<file path="config.mk">
export PLATFORM = asap7
export DESIGN_NAME = ddr5_bank_cmd_sequencer
export DESIGN_NICKNAME = d
export VERILOG_FILES = /design/src/rtl/ddr5_bank_cmd_sequencer.sv
export SDC_FILE = /design/constraint.sdc
export NUM_CORES = 1
export LEC_CHECK = 0
export BUFFER_PORTS_ARGS = -buffer_cell BUFx2_ASAP7_75t_R
export CAP_MARGIN = 10
export CORE_MARGIN = 1.5
export CORE_UTILIZATION = 55
export CORNER = WC
export DETAILED_ROUTE_END_ITERATION = 7
export PLACE_DENSITY = 0.81
export SYNTH_ARGS = -nofsm -noshare
export SYNTH_HDL_FRONTEND = slang
export SYNTH_SLANG_ARGS = --single-unit
</file>
<file path="constraint.sdc">
# times in ps, capacitances in fF
create_clock -name clock -period 1320 [get_ports clock]
set_input_delay 132 -clock clock [delete_from_list [all_inputs] [get_ports clock]]
set_output_delay 132 -clock clock [all_outputs]
set_load 2 [all_outputs]
</file>
<file path="src/rtl/ddr5_bank_cmd_sequencer.sv">
// Sequences one DDR5 bank access per request: ACT0/ACT1, CAS0/CAS1 (RD or WR), then PRE.
// Latency: ACT0 one cycle after accept; CAS0 at ACT0+T_RCD; PRE at the later of the tRAS and tRTP/tWR bounds.
// Backpressure: req_ready is high only in IDLE, so a single request is in flight until tRP has mostly elapsed.
// Ports: clock/reset_n (sync, active-low); req_* upstream request; cmd_* command bus; burst_active data-bus busy; err_op illegal-op pulse.
module ddr5_bank_cmd_sequencer #(
    parameter int unsigned T_RCD   = 39,
    parameter int unsigned T_CL    = 40,
    parameter int unsigned T_CWD   = 38,
    parameter int unsigned T_RAS   = 76,
    parameter int unsigned T_RP    = 39,
    parameter int unsigned T_RTP   = 18,
    parameter int unsigned T_WR    = 72,
    parameter int unsigned T_BURST = 8
) (
    input  logic        clock,
    input  logic        reset_n,
    input  logic        req_valid,
    output logic        req_ready,
    input  logic [1:0]  req_op,
    input  logic [15:0] req_row,
    input  logic [9:0]  req_col,
    input  logic [1:0]  req_bank,
    input  logic [2:0]  req_bg,
    output logic        cmd_valid,
    output logic [3:0]  cmd,
    output logic [2:0]  cmd_bg,
    output logic [1:0]  cmd_bank,
    output logic [15:0] cmd_row,
    output logic [9:0]  cmd_col,
    output logic        burst_active,
    output logic        err_op
);

    typedef enum logic [3:0] {
        S_IDLE, S_ACT0, S_ACT1, S_WAIT_CAS, S_CAS0, S_CAS1, S_WAIT_PRE, S_PRE, S_WAIT_RP
    } state_t;

    localparam logic [3:0] CMD_NULL = 4'd0;
    localparam logic [3:0] CMD_ACT0 = 4'd1;
    localparam logic [3:0] CMD_ACT1 = 4'd2;
    localparam logic [3:0] CMD_RD0  = 4'd3;
    localparam logic [3:0] CMD_RD1  = 4'd4;
    localparam logic [3:0] CMD_WR0  = 4'd5;
    localparam logic [3:0] CMD_WR1  = 4'd6;
    localparam logic [3:0] CMD_PRE  = 4'd7;

    localparam logic [1:0] OP_WRITE   = 2'd1;
    localparam logic [1:0] OP_ILLEGAL = 2'd3;

    // Timing limits in 10 bits so sums of 8-bit parameters and counter+1 never overflow.
    localparam logic [9:0] RCD_L    = 10'(T_RCD);
    localparam logic [9:0] RAS_L    = 10'(T_RAS);
    localparam logic [9:0] RTP_L    = 10'(T_RTP);
    localparam logic [9:0] WR_PRE_L = 10'(T_CWD + T_BURST + T_WR);
    localparam logic [9:0] CL_L     = 10'(T_CL);
    localparam logic [9:0] CWD_L    = 10'(T_CWD);
    localparam logic [9:0] BURST_L  = 10'(T_BURST);
    // Cycles-since-PRE value in the last cycle before IDLE is re-entered at PRE+T_RP-1.
    localparam logic [7:0] RP_LAST  = 8'(T_RP - 2);

    state_t      state, state_nxt;
    logic [1:0]  op_q;
    logic [15:0] row_q;
    logic [9:0]  col_q;
    logic [1:0]  bank_q;
    logic [2:0]  bg_q;
    logic [8:0]  cnt_act;   // cycles since ACT0, saturating
    logic [8:0]  cnt_cas;   // cycles since CAS0, saturating
    logic [7:0]  rp_cnt;    // cycles since PRE
    logic        cas_seen;
    logic        burst_wr;
    logic        accept;
    logic        accept_legal;
    logic [9:0]  act_nxt;
    logic [9:0]  cas_nxt;
    logic [9:0]  burst_lat;
    logic        pre_ok;

    assign accept       = req_valid && req_ready;
    assign accept_legal = accept && (req_op != OP_ILLEGAL);
    // Elapsed counts as they will be in the following cycle: a transition decided now lands there.
    assign act_nxt      = {1'b0, cnt_act} + 10'd1;
    assign cas_nxt      = {1'b0, cnt_cas} + 10'd1;
    assign pre_ok       = (act_nxt >= RAS_L) &&
                          (cas_nxt >= ((op_q == OP_WRITE) ? WR_PRE_L : RTP_L));

    // State register
    always_ff @(posedge clock) begin
        if (!reset_n) state <= S_IDLE;
        else          state <= state_nxt;
    end

    // Next-state logic
    always_comb begin
        state_nxt = state;
        unique case (state)
            S_IDLE:     if (accept_legal) state_nxt = S_ACT0;
            S_ACT0:     state_nxt = S_ACT1;
            S_ACT1,
            S_WAIT_CAS: state_nxt = (act_nxt >= RCD_L) ? S_CAS0 : S_WAIT_CAS;
            S_CAS0:     state_nxt = S_CAS1;
            S_CAS1,
            S_WAIT_PRE: state_nxt = pre_ok ? S_PRE : S_WAIT_PRE;
            S_PRE,
            S_WAIT_RP:  state_nxt = (rp_cnt >= RP_LAST) ? S_IDLE : S_WAIT_RP;
            default:    state_nxt = S_IDLE;
        endcase
    end

    // Output logic
    always_comb begin
        req_ready = (state == S_IDLE);
        cmd       = CMD_NULL;
        case (state)
            S_ACT0:  cmd = CMD_ACT0;
            S_ACT1:  cmd = CMD_ACT1;
            S_CAS0:  cmd = (op_q == OP_WRITE) ? CMD_WR0 : CMD_RD0;
            S_CAS1:  cmd = (op_q == OP_WRITE) ? CMD_WR1 : CMD_RD1;
            S_PRE:   cmd = CMD_PRE;
            default: cmd = CMD_NULL;
        endcase
        cmd_valid = (cmd != CMD_NULL);
        cmd_bg    = cmd_valid ? bg_q   : '0;
        cmd_bank  = cmd_valid ? bank_q : '0;
        cmd_row   = cmd_valid ? row_q  : '0;
        cmd_col   = cmd_valid ? col_q  : '0;
    end

    // The data burst is timed purely from CAS0, so it may outlive PRE and run into WAIT_RP.
    assign burst_lat    = burst_wr ? CWD_L : CL_L;
    assign burst_active = cas_seen &&
                          ({1'b0, cnt_cas} >= burst_lat) &&
                          ({1'b0, cnt_cas} <  (burst_lat + BURST_L));

    // Request capture, timers and error pulse
    always_ff @(posedge clock) begin
        if (!reset_n) begin
            op_q     <= '0;
            row_q    <= '0;
            col_q    <= '0;
            bank_q   <= '0;
            bg_q     <= '0;
            cnt_act  <= '0;
            cnt_cas  <= '0;
            rp_cnt   <= '0;
            cas_seen <= 1'b0;
            burst_wr <= 1'b0;
            err_op   <= 1'b0;
        end else begin
            err_op <= accept && (req_op == OP_ILLEGAL);

            if (accept_legal) begin
                op_q    <= req_op;
                row_q   <= req_row;
                col_q   <= req_col;
                bank_q  <= req_bank;
                bg_q    <= req_bg;
                cnt_act <= '0;
            end else if (cnt_act != 9'h1FF) begin
                cnt_act <= cnt_act + 9'd1;
            end

            if (state_nxt == S_CAS0) begin
                cnt_cas  <= '0;
                cas_seen <= 1'b1;
                burst_wr <= (op_q == OP_WRITE);
            end else if (cnt_cas != 9'h1FF) begin
                cnt_cas <= cnt_cas + 9'd1;
            end

            if (state_nxt == S_PRE)   rp_cnt <= '0;
            else if (state == S_PRE || state == S_WAIT_RP) rp_cnt <= rp_cnt + 8'd1;
        end
    end

endmodule
</file>
==> results by group, run 1 <==
Synth
  – Synth Cell Area: 48.93 um^2
  – Synth warn: 1
  – FFs w/ async S/R, synth: 0%
  – #FFs+latches synth: 66
  – Top-area cell type share of the netlist area: 39.33%
  – Ys flop type: DFFHQNx1
  – Sequential fraction of the synthesis area: 39.33%
  – Syn_nets: 410
  – Synth Instances: 374
  – Yosys cell types: 33
  – Syn_area_per_cell: 0.1308 um^2
  – Synth top area cells: DFFHQNx1, OA211x2, NAND2x1, NOR2x1, BUFx3
  – Leading area contributor after synthesis: DFFHQNx1

Placed design
  – HPWL Detailed: 628.9 um
  – Gpl congestion: 0.5492
  – Setup WS pre-CTS: 704.1 ps
  – Placed cells: 460
  – I/O Buffers: 73

Cells and area
  – ANT cells: 0
  – Area growth syn-to-layout: 8.195%
  – Fraction of layout cells with a size suffix above 1: 45.45%
  – Post-route insts no fill: 475
  – Final-stage net count: 439

STA
  – Clk_skew: 8.648 ps
  – Max-slew violations: 0
  – Actual slew at the worst max-slew pin: 270.7 ps
  – RSZ-0062 raised after global routing: no
  – Hold Violations, Final: 0
  – Tcrit/Tclk final: 55.08%
  – Setup TNS: 0 ps
  – Post-route setup slack: 592.9 ps
  – Min Tclk post-route: 727.1 ps
  – Final setup viols: 0
  – Fmax: 1.375 GHz
  – Slew headroom: 15.42%

Clock network
  – Clock transition time at the flip-flop clock pins of the worst setup and hold paths: 48 ps
  – Clock sink count: 66
  – Root Buffer: BUFx2
  – # resized after CTS: 0
  – Post-CTS Setup Repair Bufs: 0
  – Worst-Skew Late Latency: 92 ps
  – CTS tree: built
  – CTS Buf Count: 9
  – CTS Buffer Depth: 2
  – CTS Hold Bufs: 0
  – H-Tree Depth: 3

Worst setup path
  – FF-to-FF setup slack: 704 ps
  – Worst-path maximum fanout: 32
  – Crit end category: primary output
  – RR Startpoint: state[1]$_SDFF_PN0_
  – Crit Path Class: flop to primary output
  – CP Launch Type: flop
  – Reg2reg path depth: 7
  – RR Endpoint: cnt_act[8]$_SDFFE_PP0P_
  – Worst path required time: 1188 ps
  – Crit path DAT: 595 ps

Pwr
  – Leak: 689.0 nW
  – Sw frac: 26.75%
  – Logic pwr share: 19.1%
  – Power share of the sequential group: 51.5%
  – Pwr dens: 1967 mW/mm^2
  – Peak VDD IR: 0.5876 mV
  – NetSw: 0.02786 mW
  – Clk pwr share: 29.4%
  – Final Power: 0.1041 mW
  – Internal Power: 0.07560 mW

Hold path
  – Worst hold path type: input port to flop
  – Hold EP: err_op$_SDFF_PN0_
  – Hold Crit Start: req_op[1]
  – Hold path depth: 2

Run status
  – Status: finished, final reports clean

Die
  – Core box area: 86.26 um^2
  – # IOs: 75
  – Initial core utilization: 56.73%
  – Die H: 12.43 um
  – Die Area: 154.6 um^2
  – Die X: 12.43 um
  – Row count: 34

Job
  – Max Cap Violations: 0

Drt
  – Pre-antenna DRT Iters: 2
  – Drc violations: 0
  – DR vias/cell: 6.642
  – WL final: 837 um
  – Antenna-violating nets left: 0
  – Avg WL per Cell: 1.762 um
  – Via count: 3155
  – Starting DRT DRC Count: 103

Global route
  – Vias in the first global route: 2912
  – Largest net degree at the start of global routing: 44
  – GRT overflow: 0
  – Global-route wire length before repair: 1.344 mm
  – Total track usage: 6.690%
## critical path, stage by stage, from the launching register on
cell      delay [ps]
DFFHQNx1         125
INVx1             50
OR3x1             65
NAND2x1           22
AO21x2           131
NOR2x1            51
BUFx2             46
## power groups by stage
| stage | clock network (mW) | registers, mW | logic, mW |
|---|---|---|---|
| after CTS | 0.0310 | 0.0537 | 0.0201 |
| after detailed placement | 0 | 0.0556 | 0.0200 |
| after global routing | 0.0325 | 0.0539 | 0.0211 |
| after global placement | 0 | 0.0556 | 0.0198 |
| after floorplan | 0 | 0.0551 | 0.0205 |
| final | 0.0306 | 0.0536 | 0.0199 |
## synth_stat cells, types with 5 or more instances
cell      instances
BUFx3            36
AND3x1           10
OAI21x1           9
NAND2x1          42
XNOR2x2           6
OA211x2          39
XOR2x2            5
INVx1            17
OR3x1            10
DFFHQNx1         66
AND2x2           18
BUFx6f            5
NOR2x1           37
BUFx2            15
OA21x2           15
OR4x1             6
AO21x1           14
## through the flow
step / hold slack (ps) / util [%] / cell area [um^2]
global placement: 89.39 / 59.55 / 51.37
global route: 66.11 / 61.38 / 52.94
finish: 73.68 / 61.38 / 52.94
CTS: 70.51 / 61.38 / 52.94
detailed placement: 90.48 / 59.55 / 51.37
floorplan: 84.63 / - / 48.93
## how the worst max path moves through the flow
stage / startpoint / end / slack (ps) / depth (start not counted)
final: state[0]$_SDFF_PN0_ / cmd_row[9] / 593 / 6
after global routing: state[0]$_SDFF_PN0_ / cmd_row[9] / 558 / 6
after CTS: state[0]$_SDFF_PN0_ / cmd_col[9] / 596 / 6
after detailed placement: state[0]$_SDFF_PN0_ / cmd_col[9] / 704 / 6
after global placement: state[0]$_SDFF_PN0_ / cmd_col[9] / 712 / 6
after floorplan: state[0]$_SDFF_PN0_ / cmd_bank[0] / 822 / 8
## routing by layer
metal / global-route usage [%] / wire [um] / vias up
M1: - / - / 1291
M2: 17.21 / 365 / 1656
M3: 11.10 / 356 / 166
M4: 1.886 / 72 / 42
M5: 2.857 / 41 / 0
M6: 0 / 0 / 0
M7: 0 / 0 / -
## cell usage in the layout (no fill, tap or decap), types with 3 or more instances in the layout
| master | n |
|---|---|
| OR3x1 | 10 |
| BUFx2 | 84 |
| AND2x2 | 18 |
| OA211x2 | 39 |
| DFFHQNx1 | 66 |
| OR4x1 | 6 |
| AO21x1 | 12 |
| OAI21x1 | 9 |
| OA21x2 | 15 |
| BUFx10 | 3 |
| XNOR2x2 | 6 |
| NAND2x1 | 42 |
| XOR2x2 | 5 |
| AND3x1 | 10 |
| INVx1 | 17 |
| NOR2x1 | 37 |
| AND4x1 | 4 |
## logic make-up (layout without fill, tap and decap cells)
logic type                after synthesis  count (layout)  share of synthesized area [%]
and+or+nand+nor                       140             140                          26.22
buffers and inverters                  73             106                          11.68
xor gates and xnor gates               11              11                          3.605
AOI/OAI and AO/OA                      83              83                          19.07
other                                   1               1                        0.08939
DFF                                    66              66                          39.33
## area by class of cell
class,instances,area [um^2]
Fill cell,461,33.32
Multi-Input combinational cell,234,23.95
Sequential cell,66,19.25
Timing Repair Buffer,74,5.395
Tap cell,68,1.983
Clock buffer,15,1.575
Inverter,17,0.7436
Tie cell,1,0.04374
## sequential cells by signal, summed over array words and instances, names as in the netlist
name	flops
err_op	1
bank_q	2
burst_wr	1
cnt_act	9
state	4
rp_cnt	8
cas_seen	1
op_q	2
row_q	16
bg_q	3
col_q	10
cnt_cas	9
No activity file was read; power rests on OpenSTA's default activity.
==> inputs of run 2 (changes only) <==
--- a/config.mk
+++ b/config.mk
@@ -8,10 +8,10 @@
 export BUFFER_PORTS_ARGS = -buffer_cell BUFx2_ASAP7_75t_R
 export CAP_MARGIN = 10
 export CORE_MARGIN = 1.5
-export CORE_UTILIZATION = 55
+export CORE_UTILIZATION = 51
 export CORNER = WC
 export DETAILED_ROUTE_END_ITERATION = 7
-export PLACE_DENSITY = 0.81
+export PLACE_DENSITY = 0.79
 export SYNTH_ARGS = -nofsm -noshare
 export SYNTH_HDL_FRONTEND = slang
 export SYNTH_SLANG_ARGS = --single-unit
==> constraint.sdc (replaced) <==
# times in ps, capacitances in fF
create_clock -name clock -period 650 [get_ports clock]
set_input_delay 65 -clock clock [delete_from_list [all_inputs] [get_ports clock]]
set_output_delay 65 -clock clock [all_outputs]
set_load 2 [all_outputs]
==> results by group, run 2 (synthesized netlist as in run 1, its figures left out) <==
Global route
  – GRT overflow: 0 (unchanged)
  – Global-route wire length before repair: 1.352 mm (was 1.344 mm)
  – Total track usage: 6.278% (was 6.690%)
  – Largest net degree at the start of global routing: 44 (unchanged)
  – Vias in the first global route: 2910 (was 2912)

Clock network
  – Worst-Skew Late Latency: 99 ps (was 92 ps)
  – CTS tree: built (unchanged)
  – Clock sink count: 66 (unchanged)
  – # resized after CTS: 0 (unchanged)
  – H-Tree Depth: 3 (unchanged)
  – Clock transition time at the flip-flop clock pins of the worst setup and hold paths: 53 ps (was 48 ps)
  – CTS Buf Count: 9 (unchanged)
  – Root Buffer: BUFx2 (unchanged)
  – CTS Buffer Depth: 2 (unchanged)

Cells and area
  – Final-stage net count: 460 (was 439)
  – Sequential cell area: 19.25 um^2 (unchanged)
  – Biggest register: row_q (unchanged)
  – Most frequent cells in the layout: BUFx2, DFFHQNx1, NAND2x1 (unchanged)
  – Area growth syn-to-layout: 13.02% (was 8.195%)
  – Final core utilization: 59.87% (was 61.38%)
  – Max reg flops: 16 (unchanged)
  – ANT cells: 0 (unchanged)
  – Biggest regs: row_q: 16 flops, col_q: 10 flops (unchanged)
  – Fill count: 451 (was 461)
  – Footprint of the multi-input gates: 23.95 um^2 (unchanged)
  – Fraction of layout cells with a size suffix above 1: 48.25% (was 45.45%)
  – Most common cell after layout, fill and taps aside: BUFx2 (unchanged)

Drt
  – Pre-antenna DRT Iters: 4 (was 2)
  – Starting DRT DRC Count: 101 (was 103)
  – Drc violations: 0 (unchanged)
  – DR vias/cell: 6.515 (was 6.642)
  – Avg WL per Cell: 1.721 um (was 1.762 um)
  – Via count: 3251 (was 3155)
  – Antenna-violating nets left: 0 (unchanged)
  – WL final: 859 um (was 837 um)

STA
  – Clk_skew: 11.51 ps (was 8.648 ps)
  – Setup TNS: 0 ps (unchanged)
  – RSZ-0062 raised after global routing: no (unchanged)
  – Slew headroom: 38.57% (was 15.42%)
  – Max-slew violations: 0 (unchanged)
  – Actual slew at the worst max-slew pin: 196.6 ps (was 270.7 ps)
  – Tcrit/Tclk final: 93.80%
  – Final setup viols: 0 (unchanged)
  – Fmax: 1.640 GHz
  – Min Tclk post-route: 609.7 ps
  – Hold Violations, Final: 0 (unchanged)

Die
  – Die H: 12.80 um (was 12.43 um)
  – Initial core utilization: 52.98% (was 56.73%)
  – Die Area: 163.7 um^2 (was 154.6 um^2)
  – Row count: 35 (was 34)
  – Die X: 12.80 um (was 12.43 um)
  – # IOs: 75 (unchanged)
  – Core box area: 92.36 um^2 (was 86.26 um^2)

Worst setup path
  – Worst-path maximum fanout: 21 (was 32)
  – CP Launch Type: flop (unchanged)
  – Crit end category: primary output (unchanged)
  – Crit Path Class: flop to primary output (unchanged)
  – Worst path required time: 585 ps (was 1188 ps)
  – Crit path DAT: 545 ps (was 595 ps)

Pwr
  – Pwr dens: 4227 mW/mm^2 (was 1967 mW/mm^2)
  – Leak: 729.3 nW (was 689.0 nW)
  – Peak VDD IR: 1.526 mV (was 0.5876 mV)

Hold path
  – Worst hold path type: input port to flop (unchanged)

Placed design
  – HPWL Detailed: 617.6 um (was 628.9 um)
  – I/O Buffers: 73 (unchanged)
  – Gpl congestion: 0.5061 (was 0.5492)

Run status
  – Status: finished, final reports clean (unchanged)

Job
  – Max Cap Violations: 0 (unchanged)
run 2: where the power goes:
| group | switching (mW) | internal [mW] | total, mW |
|---|---|---|---|
| clock | 0.0358 | 0.0469 | 0.0828 |
| combinational | 0.0209 | 0.0210 | 0.0424 |
| sequential | 0.00573 | 0.103 | 0.109 |
run 2: worst paths after layout:
| check | slack, ps | endpoint | cells after the start | from |
|---|---|---|---|---|
| setup / recovery | 40 | cmd_row[3] | 7 | state[0]$_SDFF_PN0_ |
| hold / removal | 11 | bank_q[0]$_SDFFE_PN0P_ | 2 | req_bank[0] |
| setup reg to reg | 143 | col_q[0]$_SDFFE_PN0P_ | 6 | state[1]$_SDFF_PN0_ |
| hold reg to reg | 87 | state[3]$_SDFF_PN0_ | 1 | rp_cnt[7]$_SDFFE_PP0P_ |
run 2: cell type report:
cell class | instances | share of cell area [%]
Clock buffer | 13 | 3.506
Clock inverter | 3 | 0.4482
Inverter | 17 | 1.345
Multi-Input combinational cell | 234 | 43.32
Sequential cell | 66 | 34.80
Tap cell | 70 | 3.691
Tie cell | 1 | 0.07909
Timing Repair Buffer | 95 | 12.81
run 2: worst max-delay path, cell delays in order (launching register included):
cell      delay (ps)
DFFHQNx1         113
INVx1             43
OR3x1             62
NAND2x1           22
AO21x2            71
BUFx6f            66
NOR2x1            25
BUFx2             37
run 2: metrics by stage:
| step | hold slack [ps] | worst slack, ps | power [mW] | instance area (um^2) | cells |
|---|---|---|---|---|---|
| after global routing | 0.4025 | 14.06 | 0.2408 | 55.30 | 499 |
| after floorplan | 76.05 | 193.0 | 0.1527 | 48.93 | 374 |
| final | 10.54 | 40.28 | 0.2338 | 55.30 | 499 |
| after detailed placement | 88.26 | 137.8 | 0.1535 | 51.73 | 464 |
| after global placement | 87.44 | 145.8 | 0.1530 | 51.73 | 464 |
| after CTS | 2.178 | 21.74 | 0.2332 | 54.06 | 482 |
run 2: per-layer routing:
layer | vias to the layer above | wire (um) | track usage (%)
M1 | 1334 | - | -
M2 | 1672 | 364 | 15.77
M3 | 201 | 361 | 10.15
M4 | 44 | 88 | 2.273
M5 | 0 | 44 | 2.959
M6 | 0 | 0 | 0
M7 | - | 0 | 0
run 2: repair_timing:
item | 4_1_cts | 5_1_grt
hold buffers | 2 | 16
endpoints found under the hold margin | 1 | 16
setup endpoints to repair | 0 | 20
setup buffers | 0 | 1
